--- src/rtl/project_pwm_action_deadband_pkg.sv ---
// Shared encodings for the PWM action qualifier and dead-band generator.
// Event index order doubles as priority order: a higher index wins.
package project_pwm_action_deadband_pkg;

    typedef enum logic [1:0] {
        MODE_OFF     = 2'b00,
        MODE_UP      = 2'b01,
        MODE_DOWN    = 2'b10,
        MODE_UP_DOWN = 2'b11
    } mode_e;

    typedef enum logic [1:0] {
        ACT_NONE   = 2'b00,
        ACT_CLEAR  = 2'b01,
        ACT_SET    = 2'b10,
        ACT_TOGGLE = 2'b11
    } action_e;

    typedef enum logic [1:0] {
        LOAD_ALWAYS  = 2'b00,
        LOAD_ZRO     = 2'b01,
        LOAD_PRD     = 2'b10,
        LOAD_ZRO_PRD = 2'b11
    } load_sel_e;

    typedef enum logic [1:0] {
        DB_H_ON       = 2'b00,
        DB_BOTH_OFF_R = 2'b01,
        DB_L_ON       = 2'b10,
        DB_BOTH_OFF_F = 2'b11
    } db_state_e;

    localparam int EV_ZRO   = 0;
    localparam int EV_PRD   = 1;
    localparam int EV_CAU   = 2;
    localparam int EV_CAD   = 3;
    localparam int EV_CBU   = 4;
    localparam int EV_CBD   = 5;
    localparam int NUM_EV   = 6;
    localparam int AQ_WIDTH = 2 * NUM_EV;

    // Later (higher-index) events overwrite earlier ones, giving CBD the top priority.
    function automatic action_e resolve_action(input logic [NUM_EV-1:0]   ev,
                                               input logic [AQ_WIDTH-1:0] aq);
        action_e act;
        act = ACT_NONE;
        for (int i = 0; i < NUM_EV; i++) begin
            if (ev[i] && (aq[2*i +: 2] != 2'b00)) begin
                act = action_e'(aq[2*i +: 2]);
            end
        end
        return act;
    endfunction

    function automatic logic apply_action(input action_e act, input logic cur);
        logic res;
        case (act)
            ACT_CLEAR:  res = 1'b0;
            ACT_SET:    res = 1'b1;
            ACT_TOGGLE: res = ~cur;
            default:    res = cur;
        endcase
        return res;
    endfunction

endpackage

--- src/rtl/project_pwm_deadband.sv ---
// Dead-band generator: splits one raw waveform into a non-overlapping high/low gate pair.
// Rising/falling edges appear after delay+1 cycles; force_off zeroes both outputs next cycle.
module project_pwm_deadband
    import project_pwm_action_deadband_pkg::*;
#(
    parameter int DT_WIDTH = 8
) (
    input  logic                clk,
    input  logic                reset,
    input  logic                raw,
    input  logic                dt_en,
    input  logic [DT_WIDTH-1:0] dt_rise,
    input  logic [DT_WIDTH-1:0] dt_fall,
    input  logic                force_off,
    output logic                h,
    output logic                l
);

    db_state_e           state, next_state;
    logic [DT_WIDTH-1:0] cnt, next_cnt;
    logic                next_h, next_l;

    always_ff @(posedge clk) begin
        if (reset) begin
            state <= DB_BOTH_OFF_F;
            cnt   <= '0;
            h     <= 1'b0;
            l     <= 1'b0;
        end else begin
            state <= next_state;
            cnt   <= next_cnt;
            h     <= next_h;
            l     <= next_l;
        end
    end

    // cnt counts the cycles raw has held its level, the edge cycle included.
    always_comb begin
        next_state = state;
        next_cnt   = cnt;
        next_h     = h;
        next_l     = l;
        if (force_off) begin
            next_state = raw ? DB_BOTH_OFF_R : DB_BOTH_OFF_F;
            next_cnt   = '0;
            next_h     = 1'b0;
            next_l     = 1'b0;
        end else if (!dt_en) begin
            next_state = raw ? DB_H_ON : DB_L_ON;
            next_cnt   = '0;
            next_h     = raw;
            next_l     = ~raw;
        end else if (raw) begin
            next_l = 1'b0;
            case (state)
                DB_H_ON: next_h = 1'b1;
                DB_BOTH_OFF_R: begin
                    if (cnt >= dt_rise) begin
                        next_state = DB_H_ON;
                        next_cnt   = '0;
                        next_h     = 1'b1;
                    end else begin
                        next_cnt = cnt + DT_WIDTH'(1);
                        next_h   = 1'b0;
                    end
                end
                default: begin
                    if (dt_rise == '0) begin
                        next_state = DB_H_ON;
                        next_cnt   = '0;
                        next_h     = 1'b1;
                    end else begin
                        next_state = DB_BOTH_OFF_R;
                        next_cnt   = DT_WIDTH'(1);
                        next_h     = 1'b0;
                    end
                end
            endcase
        end else begin
            next_h = 1'b0;
            case (state)
                DB_L_ON: next_l = 1'b1;
                DB_BOTH_OFF_F: begin
                    if (cnt >= dt_fall) begin
                        next_state = DB_L_ON;
                        next_cnt   = '0;
                        next_l     = 1'b1;
                    end else begin
                        next_cnt = cnt + DT_WIDTH'(1);
                        next_l   = 1'b0;
                    end
                end
                default: begin
                    if (dt_fall == '0) begin
                        next_state = DB_L_ON;
                        next_cnt   = '0;
                        next_l     = 1'b1;
                    end else begin
                        next_state = DB_BOTH_OFF_F;
                        next_cnt   = DT_WIDTH'(1);
                        next_l     = 1'b0;
                    end
                end
            endcase
        end
    end

endmodule

--- src/rtl/project_pwm_action_deadband.sv ---
// PWM event detection, action qualifier, compare shadow load and trip latch feeding a dead-band pair.
// Raw A/B land one cycle after the event; gates follow raw A one or more cycles later; no flow control.
module project_pwm_action_deadband
    import project_pwm_action_deadband_pkg::*;
#(
    parameter int WIDTH    = 16,
    parameter int DT_WIDTH = 8
) (
    input  logic                i_clk,
    input  logic                i_reset,
    input  logic                i_cnt_en,
    input  logic [1:0]          i_mode,
    input  logic [WIDTH-1:0]    i_counter,
    input  logic [WIDTH-1:0]    i_counter_next,
    input  logic [WIDTH-1:0]    i_period,
    input  logic [WIDTH-1:0]    i_compare_a,
    input  logic [WIDTH-1:0]    i_compare_b,
    input  logic [1:0]          i_load_sel,
    input  logic [11:0]         i_aq_a,
    input  logic [11:0]         i_aq_b,
    input  logic                i_dt_en,
    input  logic [DT_WIDTH-1:0] i_dt_rise,
    input  logic [DT_WIDTH-1:0] i_dt_fall,
    input  logic                i_trip,
    output logic                o_pwm_h,
    output logic                o_pwm_l,
    output logic                o_pwm_b,
    output logic                o_tripped
);

    mode_e              mode;
    logic               qual;
    logic               count_up;
    logic [NUM_EV-1:0]  ev;
    logic               load;
    logic [WIDTH-1:0]   active_a, active_b;
    logic               raw_a, raw_b;
    logic               tripped;
    logic               force_off;

    assign mode = mode_e'(i_mode);

    always_comb begin
        count_up = 1'b0;
        ev       = '0;
        load     = 1'b0;
        // A stalled or stopped counter must not re-fire the event it is parked on.
        qual = i_cnt_en && (mode != MODE_OFF);
        case (mode)
            MODE_UP:   count_up = 1'b1;
            MODE_DOWN: count_up = 1'b0;
            default:   count_up = i_counter_next > i_counter;
        endcase
        ev[EV_ZRO] = qual && (i_counter == '0);
        ev[EV_PRD] = qual && (i_counter == i_period);
        ev[EV_CAU] = qual &&  count_up && (i_counter == active_a) && (active_a <= i_period);
        ev[EV_CAD] = qual && !count_up && (i_counter == active_a) && (active_a <= i_period);
        ev[EV_CBU] = qual &&  count_up && (i_counter == active_b) && (active_b <= i_period);
        ev[EV_CBD] = qual && !count_up && (i_counter == active_b) && (active_b <= i_period);
        case (i_load_sel)
            LOAD_ALWAYS: load = 1'b1;
            LOAD_ZRO:    load = ev[EV_ZRO];
            LOAD_PRD:    load = ev[EV_PRD];
            default:     load = ev[EV_ZRO] | ev[EV_PRD];
        endcase
    end

    always_ff @(posedge i_clk) begin
        if (i_reset) begin
            raw_a    <= 1'b0;
            raw_b    <= 1'b0;
            active_a <= '0;
            active_b <= '0;
            tripped  <= 1'b0;
        end else begin
            raw_a <= apply_action(resolve_action(ev, i_aq_a), raw_a);
            raw_b <= apply_action(resolve_action(ev, i_aq_b), raw_b);
            if (load) begin
                active_a <= i_compare_a;
                active_b <= i_compare_b;
            end
            if (i_trip) begin
                tripped <= 1'b1;
            end else if (ev[EV_ZRO]) begin
                tripped <= 1'b0;
            end
        end
    end

    // The latch bit itself still forces the clearing cycle, so the pair restarts from BOTH_OFF.
    assign force_off = i_trip | tripped;
    assign o_pwm_b   = raw_b & ~tripped;
    assign o_tripped = tripped;

    project_pwm_deadband #(
        .DT_WIDTH (DT_WIDTH)
    ) u_deadband (
        .clk       (i_clk),
        .reset     (i_reset),
        .raw       (raw_a),
        .dt_en     (i_dt_en),
        .dt_rise   (i_dt_rise),
        .dt_fall   (i_dt_fall),
        .force_off (force_off),
        .h         (o_pwm_h),
        .l         (o_pwm_l)
    );

endmodule

--- config.mk ---
export PLATFORM = asap7
export DESIGN_NAME = project_pwm_action_deadband
export DESIGN_NICKNAME = d
export VERILOG_FILES = /design/src/rtl/project_pwm_action_deadband_pkg.sv /design/src/rtl/project_pwm_deadband.sv /design/src/rtl/project_pwm_action_deadband.sv
export SDC_FILE = /design/constraint.sdc
export NUM_CORES = 1
export LEC_CHECK = 0
export ABC_AREA = 0
export ABC_CLOCK_PERIOD_IN_PS = 480
export BUFFER_PORTS_ARGS = -buffer_cell BUFx2_ASAP7_75t_R
export CAP_MARGIN = 20
export CELL_PAD_IN_SITES_DETAIL_PLACEMENT = 0
export CELL_PAD_IN_SITES_GLOBAL_PLACEMENT = 1
export CORE_MARGIN = 1.2
export CORE_UTILIZATION = 43
export CORNER = TC
export CTS_CLUSTER_DIAMETER = 20
export DETAILED_ROUTE_END_ITERATION = 10
export GPL_TIMING_DRIVEN = 0
export PLACE_DENSITY = 0.86
export SYNTH_ARGS = -nofsm -noshare
export SYNTH_HDL_FRONTEND = slang
export SYNTH_SLANG_ARGS = --single-unit
export TNS_END_PERCENT = 30
--- constraint.sdc ---
# times in ps, capacitances in fF
create_clock -name i_clk -period 480 [get_ports i_clk]
set_input_delay 72 -clock i_clk [delete_from_list [all_inputs] [get_ports i_clk]]
set_output_delay 72 -clock i_clk [all_outputs]
set_load 5 [all_outputs]
# == After elaboration in Yosys (flattened, before gate mapping) ==
# Cells that the tools add are included.
# totals
regBits,47
in_bits,129
out_inout_bits,4
elab_cells,143
# classes
add_sub_neg,1
magnitude_cmp,5
eq_ne,22
n_mux,48
bitwise,7
n_reduce_logical,51
# op_table
op,count
equality test 16 bit,3
2-to-1 mux 2 bit,21
less-or-equal comparator 16 bit,2
one-hot mux 8 bit (2 select lines),2
nonzero test 2 bit,14
logical AND 1 bit,25
2-to-1 mux 8 bit,3
equality test 2 bit (second input constant),8
greater-or-equal comparator 8 bit,2
greater-than comparator 16 bit,1
zero test 16 bit,1
zero test 8 bit,2
2-to-1 mux 1 bit,14
equality test 2 x 1 -> 1 bit (second input constant),5
inequality test 5 x 4 -> 1 bit (second input constant),2
one-hot mux 1 bit (3 select lines),3
adder 8 x 1 -> 8 bit (second input constant),1
inequality test 4 bit (second input constant),2
one-hot mux 2 bit (2 select lines),2
one-hot mux 1 bit (2 select lines),3
nonzero test 3 bit,2
zero test 2 bit,2
inequality test 2 bit (second input constant),2
inverter 1 bit,4
7 further kinds,8

# == Depth between registers and ports, before layout ==
# Gate-level depths: netlist of the first run.
# depth
ltp_word,13
ltp_mapped,12
depth_no_buf,10

# == Modules after synthesis ==
# A second synthesis of the first run with hierarchy kept.
# unflattened
hier_cells,558
area_unflattened_um2,72.521
# by_module_without_submodules
module,n_inst,cells_each,area_per_inst_um2,seq_area_each_um2
project_pwm_action_deadband,1,447,58.262,10.206
project_pwm_deadband,1,111,14.259,3.499

# == Least setup slack after synthesis of the first run ==
# OpenSTA, ideal clock, no wires.
# synth_path
path_type,input to register
startpoint,in i_period[7]
endpoint,reg raw_b
setup_time_ps,16.9
t_arrival_ps,385.7
required_time_ps,463.1
path_slack_ps,77.4
path_stages,11
n_path_buf,1
cell_sequence,BUFx3 > XNOR2x1 > OR4x1 > OR4x1 > AO22x2 > OA211x2 > OA211x2 > AO21x1 > AO221x1 > AOI21x1 > AO21x2
# synth_between
elab_chain_cells,11
elab_cells_between_ends,24
classes_between,2 x order compare; 4 x eq/ne; 7 x mux; 11 x reduce/logical
# synth_rtl
item,line_no,source
"start, declared",project_pwm_action_deadband.sv:15,"input logic [WIDTH-1:0] i_period,"
branches (longest 7 deep; another with less-or-equal comparator 16 bit),n/a,
2-to-1 mux 2 bit (*),project_pwm_action_deadband_pkg.sv:48,if (ev[i] && (aq[2*i +: 2] != 2'b00)) begin
2-to-1 mux 2 bit (*),project_pwm_action_deadband.sv:69,if (i_reset) begin
equality test 2 bit / equality test 2 x 1 -> 1 bit (equally long branches),project_pwm_action_deadband_pkg.sv:57,case (act)
one-hot mux 1 bit (3 select lines) / nonzero test 3 bit (equally long branches),n/a,
"end signal, assigned",project_pwm_action_deadband.sv:77,"raw_b <= apply_action(resolve_action(ev, i_aq_b), raw_b);"
"end, declared",project_pwm_action_deadband.sv:37,"logic raw_a, raw_b;"
# Every way passes the cells marked *. The select of a mux whose other input is x is not followed.
# A chain may end at the register's enable or synchronous reset.

# == Final worst setup path of the first run ==
# layout_path
startpoint,reg active_b[6]
endpoint,reg raw_b
# layout_between
elab_chain_cells,9
elab_cells_between_ends,16
classes_between,1 x order compare; 4 x eq/ne; 4 x mux; 7 x reduce/logical
# layout_rtl
item,line_no,source
"start, declared",project_pwm_action_deadband.sv:36,"logic [WIDTH-1:0] active_a, active_b;"
"start signal, assigned",project_pwm_action_deadband.sv:80,active_b <= i_compare_b;
branches (longest 5 deep; another with less-or-equal comparator 16 bit),n/a,
2-to-1 mux 2 bit (*),project_pwm_action_deadband_pkg.sv:48,
2-to-1 mux 2 bit (*),project_pwm_action_deadband.sv:69,
equality test 2 bit / equality test 2 x 1 -> 1 bit (equally long branches),project_pwm_action_deadband_pkg.sv:57,
one-hot mux 1 bit (3 select lines) / nonzero test 3 bit (equally long branches),n/a,
# Marked as above.

==> results.py, run 1 <==
metrics = {
    "layout": {
        "fin_area_um2": 86.5,
        "nets": 839,
        "layout_common_cells": "BUFx2 (135), NAND2x1 (54), OA211x2 (54), DFFHQNx1 (47), XOR2x2 (41)",
        "drive_gt1_frac": 0.543,
        "layout_commonest_cell": "BUFx2",
        "syn_to_final_growth_pct": 16.0,
        "n_antenna_cell": 0,
    },
    "drt": {
        "detail-route-antenna-nets": 0,
        "drc": 0,
        "dr.first_iter.drc_count": 197,
        "drt_wl_total_um": 1890,
        "wl_m4_um": 170,
        "vias_per_cell": 7.68,
        "num_vias": 6196,
        "wl_m2_um": 688,
        "drt_pass1_iterations": 4,
        "detail_route.wl_per_cell_um": 2.35,
        "wl_m3_um": 889,
    },
    "timing": {
        "period_minus_slack_ps": 414,
        "finalClockSkew_ps": 3.94,
        "fmax_mhz": 2420,
        "setup_viol": 0,
        "drv_slew": 0,
        "rsz0062_at_grt": "false",
        "finalSetupTns_ps": 0,
        "final_hold_viol_count": 0,
        "slew_headroom": 0.657,
        "period_share": 0.863,
        "worstMarginPinSlew_ps": 110,
    },
    "placed_design": {
        "gp_congestion": 0.640,
        "io_buffers": 108,
        "dpl_cell_area_um2": 85.2,
        "hpwlAfterDp_um": 1610,
    },
    "global_route": {
        "grt_max_degree": 15,
        "grt_pass1_wl_um": 2910,
        "grt_usage": 0.0927,
        "overflow": 0,
        "first_global_vias": 5973,
    },
    "pwr": {
        "pwr-share-clk": 0.251,
        "p_per_area_mw_per_mm2": 4060,
        "swShare": 0.302,
        "pwr-share-comb": 0.374,
        "p_seq_frac": 0.376,
        "power.switching_uw": 106,
        "power.leakage_nw": 72.0,
        "irDropWorstVdd_mv": 1.78,
        "p_int_uw": 245,
    },
    "synthesis": {
        "synthArstFlopShare": 0,
        "ys_seq_elements": 47,
        "synth_top_flop_cell": "DFFHQNx1",
        "syn_area_um2": 74.6,
        "synth.distinct_cells": 45,
        "synth_warnings": 1,
        "seq_area_frac_synth": 0.184,
        "netlist_instances": 595,
        "syn_nets": 724,
        "postSynthAreaPerCell_um2": 0.125,
    },
    "critical_path": {
        "rrSetupSlack_ps": 66,
        "critPathCaptureType": "flop",
        "reg2reg_from": "active_b[6]$_SDFFE_PP0P_",
        "slowest_delay_ps": 75,
        "crit_start": "active_b[6]$_SDFFE_PP0P_",
        "crit_fanout": 4,
        "path_delay_family": "compound AO/OA/AOI/OAI gates",
        "cp_data_required_time_ps": 528,
        "worstSetupStartpointType": "flop",
        "arrival_ps": 462,
        "path_class": "flop to flop",
        "path_buf_inv": 0,
        "slowest_stage": "DFFHQNx1",
        "cp_cell_sequence": "XNOR2x2, OR4x1, OR4x1, AO22x2, OA211x2, OA211x2, AO21x1, AO221x1, AOI21x1, AO21x2",
    },
    "clock_network": {
        "postCtsSetupBuffers": 0,
        "cts_root_buffer": "BUFx4",
        "cts_tree": "done",
        "cts_buffers": 5,
        "cts_sinks": 47,
        "insertion_delay_ps": 60,
        "cts_resized": 0,
        "cts_buffer_depth": 2,
        "clk_pin_slew_ps": 25,
        "cts-htree-levels": 2,
        "holdBufCountCts": 0,
    },
    "min_path": {
        "min_from": "i_reset",
        "hp-class": "primary input to flop",
    },
    "floorplanning": {
        "core_area_um2": 170,
        "start_util": 0.438,
        "rows": 48,
        "die_x_um": 15.6,
        "die_h_um": 15.6,
        "dieArea_um2": 242,
        "io_pins": 133,
    },
    "run": {
        "cap_violations": 0,
    },
    "outcome": {
        "status": "finished, final reports clean",
    },
}
[cell families (layout without fill, tap and decap cells)]
logic type	count (synthesis)	in the layout	share of synthesized area
DFF	47	47	0.184
buffers and inverters	74	190	0.0630
and+or+nand+nor	224	224	0.287
adders and majority gates	13	13	0.0229
AOI/OAI and AO/OA	155	155	0.266
xor gates and xnor gates	82	82	0.178
[path summary, 6_finish.rpt]
kind	end	cells past startpoint
max	raw_b$_SDFFE_PP0P_	10
min	o_tripped$_SDFFE_PP0P_	2
max reg2reg	raw_b$_SDFFE_PP0P_	10
min reg2reg	o_tripped$_SDFFE_PP0P_	2
[synthesized netlist by cell type, types with 5 or more instances]
master | instances | area (um2)
XOR2x2 | 41 | 6.58
AO32x1 | 8 | 0.933
AND2x2 | 34 | 2.97
AOI21x1 | 10 | 1.17
NOR2x1 | 15 | 1.31
AO22x1 | 8 | 1.05
OR3x1 | 13 | 1.14
DFFHQNx1 | 47 | 13.7
NAND2x1 | 54 | 4.72
INVx1 | 38 | 1.66
AO21x1 | 16 | 1.40
AND3x2 | 5 | 0.510
MAJx2 | 13 | 1.71
XNOR2x2 | 35 | 5.61
OR4x1 | 15 | 1.53
OR2x2 | 17 | 1.49
XNOR2x1 | 6 | 1.05
OA211x2 | 54 | 6.30
OAI21x1 | 6 | 0.700
OAI22x1 | 6 | 0.875
OA22x2 | 7 | 1.02
OR5x1 | 10 | 1.17
BUFx3 | 5 | 0.437
OA21x2 | 11 | 1.12
AND3x1 | 18 | 1.57
AO221x1 | 5 | 0.729
AND5x1 | 5 | 0.583
AND4x1 | 31 | 3.16
BUFx2 | 26 | 1.90
[metrics by stage]
step | power (mW) | hold WS [ps] | utilization | setup slack, ps | std cells
finish | 0.351 | 32.2 | 0.508 | 65.9 | 807
global route | 0.361 | 29.5 | 0.508 | 57.9 | 807
CTS | 0.352 | 30.3 | 0.508 | 68.6 | 807
detailed placement | 0.267 | 77.7 | 0.501 | 46.5 | 799
global placement | 0.265 | 77.8 | 0.501 | 46.9 | 799
floorplan | 0.234 | 74.0 | - | 77.4 | 595
[state kept, by name (all words and copies together) (netlist names)]
| signal | cells |
|---|---|
| u_deadband.l | 1 |
| u_deadband.h | 1 |
| u_deadband.cnt | 8 |
| active_a | 16 |
| o_tripped | 1 |
| raw_a | 1 |
| raw_b | 1 |
| active_b | 16 |
| u_deadband.state | 2 |
[worst register-to-register path: stages, from the launching register on]
cell and delay, ps:
DFFHQNx1 75, XNOR2x2 47, OR4x1 41, OR4x1 46, AO22x2 32, OA211x2 35, OA211x2 44, AO21x1 23
AO221x1 31, AOI21x1 13, AO21x2 18
[layout make-up]
type | count | area [um2]
Sequential cell | 47 | 13.7
Fill cell | 913 | 83.6
Timing Repair Buffer | 108 | 7.87
Buffer | 36 | 3.03
Clock buffer | 8 | 1.22
Inverter | 38 | 1.66
Multi-Input combinational cell | 474 | 56.2
Tap cell | 96 | 2.80
[power by group through the flow]
stage / Clock (mW) / Sequential, mW / Combinational (mW)
final: 0.0880 / 0.132 / 0.131
after global placement: 0 / 0.137 / 0.128
after detailed placement: 0 / 0.137 / 0.130
after floorplan: 0 / 0.135 / 0.0995
after global routing: 0.0923 / 0.133 / 0.136
after CTS: 0.0894 / 0.132 / 0.130
[layer usage]
metal,vias up,global-route usage,part of all wire
M3,432,0.185,0.47
M2,3225,0.195,0.36
M6,0,0,0
M5,0,0.0448,0.077
M7,-,0,0
M1,2411,-,-
M4,128,0.0258,0.090
(Power assumes the default switching activity.)
==> run 2: changes to the inputs <==
Settings changed: CORE_UTILIZATION 43 to 44, PLACE_DENSITY 0.86 to 0.87, REMOVE_ABC_BUFFERS from default to 1, SYNTH_HIERARCHICAL from default to 1, SYNTH_MINIMUM_KEEP_SIZE from default to 0.
==> results.py, run 2 <==
metrics = {
    "timing": {
        "finalClockSkew_ps": 5.47,
        "fmax_mhz": 2200,
        "drv_slew": 0,
        "slew_headroom": 0.334,
        "final_hold_viol_count": 0,
        "period_share": 0.945,
        "setup_viol": 0,
        "rsz0062_at_grt": "false",
        "worstMarginPinSlew_ps": 213,
        "period_minus_slack_ps": 454,
    },
    "pwr": {
        "power.leakage_nw": 68.2,
        "p_per_area_mw_per_mm2": 3820,
        "finalPower_uw": 319,
        "irDropWorstVdd_mv": 1.18,
    },
    "layout": {
        "top_regs": "active_a (16), active_b (16), u_deadband/cnt (8)",
        "final_cells": 766,
        "final_core_util": 0.528,
        "layout_common_cells": "BUFx2 (132), NAND2x1 (53), DFFHQNx1 (47), XNOR2x2 (46), OA211x2 (43)",
        "drive_gt1_frac": 0.542,
        "fin_area_um2": 83.5,
        "n_antenna_cell": 0,
        "layout_commonest_cell": "BUFx2",
        "syn_to_final_growth_pct": 15.2,
        "nets": 802,
    },
    "global_route": {
        "grt_pass1_wl_um": 2580,
        "grt_usage": 0.0870,
        "grt_max_degree": 36,
        "first_global_vias": 5538,
        "overflow": 0,
    },
    "synthesis": {
        "ys_seq_elements": 47,
        "netlist_instances": 558,
        "seq_area_frac_synth": 0.189,
        "netlist.area_leader.share": 0.189,
        "synth_top_area_cell": "DFFHQNx1",
        "syn_area_um2": 72.5,
        "synth_warnings": 33,
        "synth_common_cells": "NAND2x1 (53), DFFHQNx1 (47), XNOR2x2 (46), OA211x2 (43), INVx1 (37)",
        "synthArstFlopShare": 0,
        "synth_most_common_cell": "NAND2x1",
        "synth_top_flop_cell": "DFFHQNx1",
        "synth.distinct_cells": 45,
        "synth_area_leaders": "DFFHQNx1 (19%), XNOR2x2 (10%), OA211x2 (6.9%)",
        "postSynthAreaPerCell_um2": 0.130,
    },
    "clock_network": {
        "cts_buffer_depth": 2,
        "cts_sinks": 47,
        "cts-htree-levels": 2,
        "clk_pin_slew_ps": 26,
        "cts_buffers": 5,
        "cts_resized": 0,
        "cts_tree": "done",
        "cts_root_buffer": "BUFx4",
        "insertion_delay_ps": 61,
    },
    "critical_path": {
        "worstSetupStartpointType": "primary input",
        "path_class": "primary input to flop",
        "arrival_ps": 501,
        "crit_fanout": 18,
        "cp_data_required_time_ps": 527,
        "critPathCaptureType": "flop",
    },
    "placed_design": {
        "hpwlAfterDp_um": 1450,
        "dp.cells": 750,
        "gp_congestion": 0.597,
        "dpl_cell_area_um2": 81.9,
        "io_buffers": 132,
    },
    "drt": {
        "drt_pass1_iterations": 4,
        "detail_route.wl_per_cell_um": 2.23,
        "dr.first_iter.drc_count": 172,
        "detail-route-antenna-nets": 0,
        "vias_per_cell": 7.45,
        "drc": 0,
        "drt_wl_total_um": 1710,
        "num_vias": 5710,
    },
    "floorplanning": {
        "io_pins": 133,
        "rows": 46,
        "start_util": 0.458,
        "dieArea_um2": 232,
        "die_x_um": 15.2,
        "core_area_um2": 158,
        "die_h_um": 15.2,
    },
    "min_path": {
        "hp-class": "primary input to flop",
    },
    "outcome": {
        "status": "finished, final reports clean",
    },
    "run": {
        "cap_violations": 0,
    },
}
## run 2: cell types whose count changed after synthesis, moves of 6 or more
cell and delta:
AND2x2 -11, AOI21x1 -6, OA211x2 -11, XOR2x2 -20
BUFx2 -13, AO32x1 -6, OR4x1 +6, XOR2x1 +10
AND4x2 +7, OA22x2 +9, AND4x1 -19, XNOR2x2 +11
AND3x1 -6
## run 2: path summary, 6_finish.rpt
| check | start | cells after the start | slack, ps | to |
|---|---|---|---|---|
| setup / recovery | i_counter[12] | 12 | 26 | active_b[7]$_SDFFE_PP0P_ |
| hold / removal | i_dt_en | 2 | 33 | u_deadband/l$_SDFF_PP0_ |
| setup reg to reg | active_b[5]$_SDFFE_PP0P_ | 10 | 46 | raw_b$_SDFFE_PP0P_ |
| hold reg to reg | raw_b$_SDFFE_PP0P_ | 2 | 74 | raw_b$_SDFFE_PP0P_ |
## run 2: metrics by stage
step	TNS, ps	hold WS [ps]	setup slack (ps)
global route	0	30.4	15.8
CTS	0	32.3	8.54
finish	0	33.2	26.3
global placement	-3240	74.2	-108
detailed placement	-745	74.3	-59.8
floorplan	-392	69.1	-12.2
## run 2: metal layers
layer | GRT usage | vias to the layer above | routed length (um)
M1 | - | 2249 | -
M2 | 0.181 | 3086 | 635
M3 | 0.171 | 295 | 793
M4 | 0.0352 | 80 | 176
M5 | 0.0373 | 0 | 104
M6 | 0 | 0 | 0
M7 | 0 | - | 0
## run 2: cells by family after synthesis
| kind of cell | after synthesis | synth area share |
|---|---|---|
| buffers and inverters | 72 | 0.0708 |
| xor gates and xnor gates | 83 | 0.187 |
| adders and majority gates | 12 | 0.0217 |
| AOI/OAI and AO/OA | 145 | 0.258 |
| DFF | 47 | 0.189 |
| and+or+nand+nor | 199 | 0.273 |
## run 2: layout make-up
| type | count | area (um2) |
|---|---|---|
| Clock inverter | 2 | 0.175 |
| Inverter | 37 | 1.62 |
| Sequential cell | 47 | 13.7 |
| Multi-Input combinational cell | 439 | 53.7 |
| Fill cell | 839 | 74.8 |
| Tap cell | 92 | 2.68 |
| Timing Repair Buffer | 143 | 10.9 |
| Clock buffer | 6 | 0.714 |
## run 2: critical path, cell delays in order
cell     delay (ps)
BUFx2            29
OR4x1            42
OR5x1            47
OR5x1            56
INVx1            32
AO21x1           28
AOI21x1          29
BUFx10           46
BUFx10           32
BUFx10           31
NAND2x1          12
OA211x2          29
## run 2: repair_timing
| action | CTS | global route |
|---|---|---|
| hold buffers | 0 | 0 |
| setup endpoints to repair | 0 | 9 |
| setup buffers | 0 | 8 |
## run 2: power by group
group	internal [mW]	switching, mW
Clock	0.0298	0.0400
Sequential	0.122	0.00985
Combinational	0.0681	0.0492
Total	0.220	0.0990
==> run 3: changes to the inputs <==
Settings changed: CORE_UTILIZATION 44 to 32, PLACE_DENSITY 0.87 to 0.68.
==> results.py, run 3 (synthesis results as in run 2) <==
metrics = {
    "layout": {
        "drive_gt1_frac": 0.537,
        "num-fill-cells": 1101,
        "final_cells": 777,
        "nets": 795,
        "syn_to_final_growth_pct": 15.6,
        "top_regs": "active_a (16), active_b (16), u_deadband/cnt (8)",
        "fin_area_um2": 83.8,
        "layout_common_cells": "BUFx2 (132), NAND2x1 (53), DFFHQNx1 (47), XNOR2x2 (46), OA211x2 (43)",
        "n_antenna_cell": 0,
        "layout_commonest_cell": "BUFx2",
    },
    "floorplanning": {
        "start_util": 0.325,
        "rows": 55,
        "die_x_um": 17.5,
        "dieArea_um2": 305,
        "core_area_um2": 223,
        "io_pins": 133,
        "die_h_um": 17.5,
    },
    "pwr": {
        "power.leakage_nw": 67.6,
        "pwr-share-comb": 0.360,
        "pwr-share-clk": 0.233,
        "p_per_area_mw_per_mm2": 3860,
        "swShare": 0.313,
        "p_int_uw": 222,
        "finalPower_uw": 324,
        "power.switching_uw": 101,
        "p_seq_frac": 0.407,
        "irDropWorstVdd_mv": 1.06,
    },
    "timing": {
        "worstMarginPinSlew_ps": 225,
        "setup_viol": 0,
        "rsz0062_at_grt": "false",
        "final_hold_viol_count": 0,
        "period_share": 0.960,
        "period_minus_slack_ps": 461,
        "drv_slew": 0,
        "fmax_mhz": 2170,
        "finalClockSkew_ps": 3.80,
        "slew_headroom": 0.297,
    },
    "clock_network": {
        "postCtsSetupBuffers": 0,
        "clk_pin_slew_ps": 29,
        "cts_root_buffer": "BUFx4",
        "insertion_delay_ps": 61,
        "cts-htree-levels": 2,
        "cts_resized": 0,
        "cts_tree": "done",
        "cts_buffers": 5,
        "cts_sinks": 47,
        "cts_buffer_depth": 2,
        "holdBufCountCts": 0,
    },
    "critical_path": {
        "worstSetupStartpointType": "primary input",
        "path_class": "primary input to flop",
        "arrival_ps": 508,
        "cp_data_required_time_ps": 527,
        "crit_fanout": 17,
        "critPathCaptureType": "flop",
    },
    "drt": {
        "drc": 0,
        "dr.first_iter.drc_count": 122,
        "num_vias": 5712,
        "detail_route.wl_per_cell_um": 2.40,
        "drt_pass1_iterations": 4,
        "drt_wl_total_um": 1860,
        "vias_per_cell": 7.35,
        "detail-route-antenna-nets": 0,
    },
    "global_route": {
        "grt_pass1_wl_um": 2810,
        "grt_max_degree": 36,
        "overflow": 0,
        "grt_usage": 0.0729,
        "first_global_vias": 5493,
    },
    "min_path": {
        "hp-class": "primary input to flop",
    },
    "placed_design": {
        "dp.cells": 769,
        "io_buffers": 132,
        "dpl_cell_area_um2": 82.7,
        "gp_congestion": 0.576,
        "hpwlAfterDp_um": 1570,
    },
    "run": {
        "cap_violations": 0,
    },
    "outcome": {
        "status": "finished, final reports clean",
    },
}
[run 3: path summary, 6_finish.rpt]
check / start / endpoint / slack, ps / cells past startpoint
setup reg to reg: active_b[5]$_SDFFE_PP0P_ / raw_b$_SDFFE_PP0P_ / 42 / 10
hold reg to reg: raw_b$_SDFFE_PP0P_ / raw_b$_SDFFE_PP0P_ / 75 / 2
setup / recovery: i_counter[12] / active_a[14]$_SDFFE_PP0P_ / 19 / 13
hold / removal: i_dt_en / u_deadband/l$_SDFF_PP0_ / 30 / 2
[run 3: cell type report]
cell class | instances | area, um2 | area share
multi-input combinational | 439 | 53.7 | 0.641
sequential | 47 | 13.7 | 0.164
timing repair buffer | 136 | 10.4 | 0.125
tap | 110 | 3.21 | 0.0383
inverter | 37 | 1.62 | 0.0193
clock buffer | 7 | 0.831 | 0.00992
clock inverter | 1 | 0.321 | 0.00383
[run 3: routing by layer]
layer,global-route usage,up-vias,wire length [um]
M4,0.0282,50,186
M7,0,-,0
M3,0.144,314,867
M5,0.0185,0,58
M1,-,2232,-
M2,0.164,3116,749
M6,0,0,0
[run 3: worst max-delay path: stages]
cell and delay, ps:
BUFx2 28, OR4x1 42, OR5x1 47, OR5x1 55, INVx1 34, AO21x1 29
AOI21x1 15, BUFx10 36, BUFx10 31, BUFx10 31, BUFx10 31, NAND2x1 12
OA211x2 29
[run 3: stage by stage]
stage | hold slack (ps) | util | worst slack (ps) | TNS, ps
6_report | 30.1 | 0.376 | 19.0 | 0
5_1_grt | 27.7 | 0.376 | 8.87 | 0
4_1_cts | 28.0 | 0.376 | 27.1 | 0
3_5_place_dp | 75.5 | 0.371 | -42.3 | -445
3_3_place_gp | 74.9 | 0.367 | -118 | -3530
2_1_floorplan | 69.1 | - | -12.2 | -392
[run 3: power groups by stage]
stage / combinational (mW) / sequential (mW) / clock, mW
2_1_floorplan: 0.0776 / 0.135 / 0
3_3_place_gp: 0.115 / 0.137 / 0
3_5_place_dp: 0.117 / 0.137 / 0
4_1_cts: 0.117 / 0.132 / 0.0764
5_1_grt: 0.122 / 0.132 / 0.0807
6_report: 0.117 / 0.132 / 0.0753
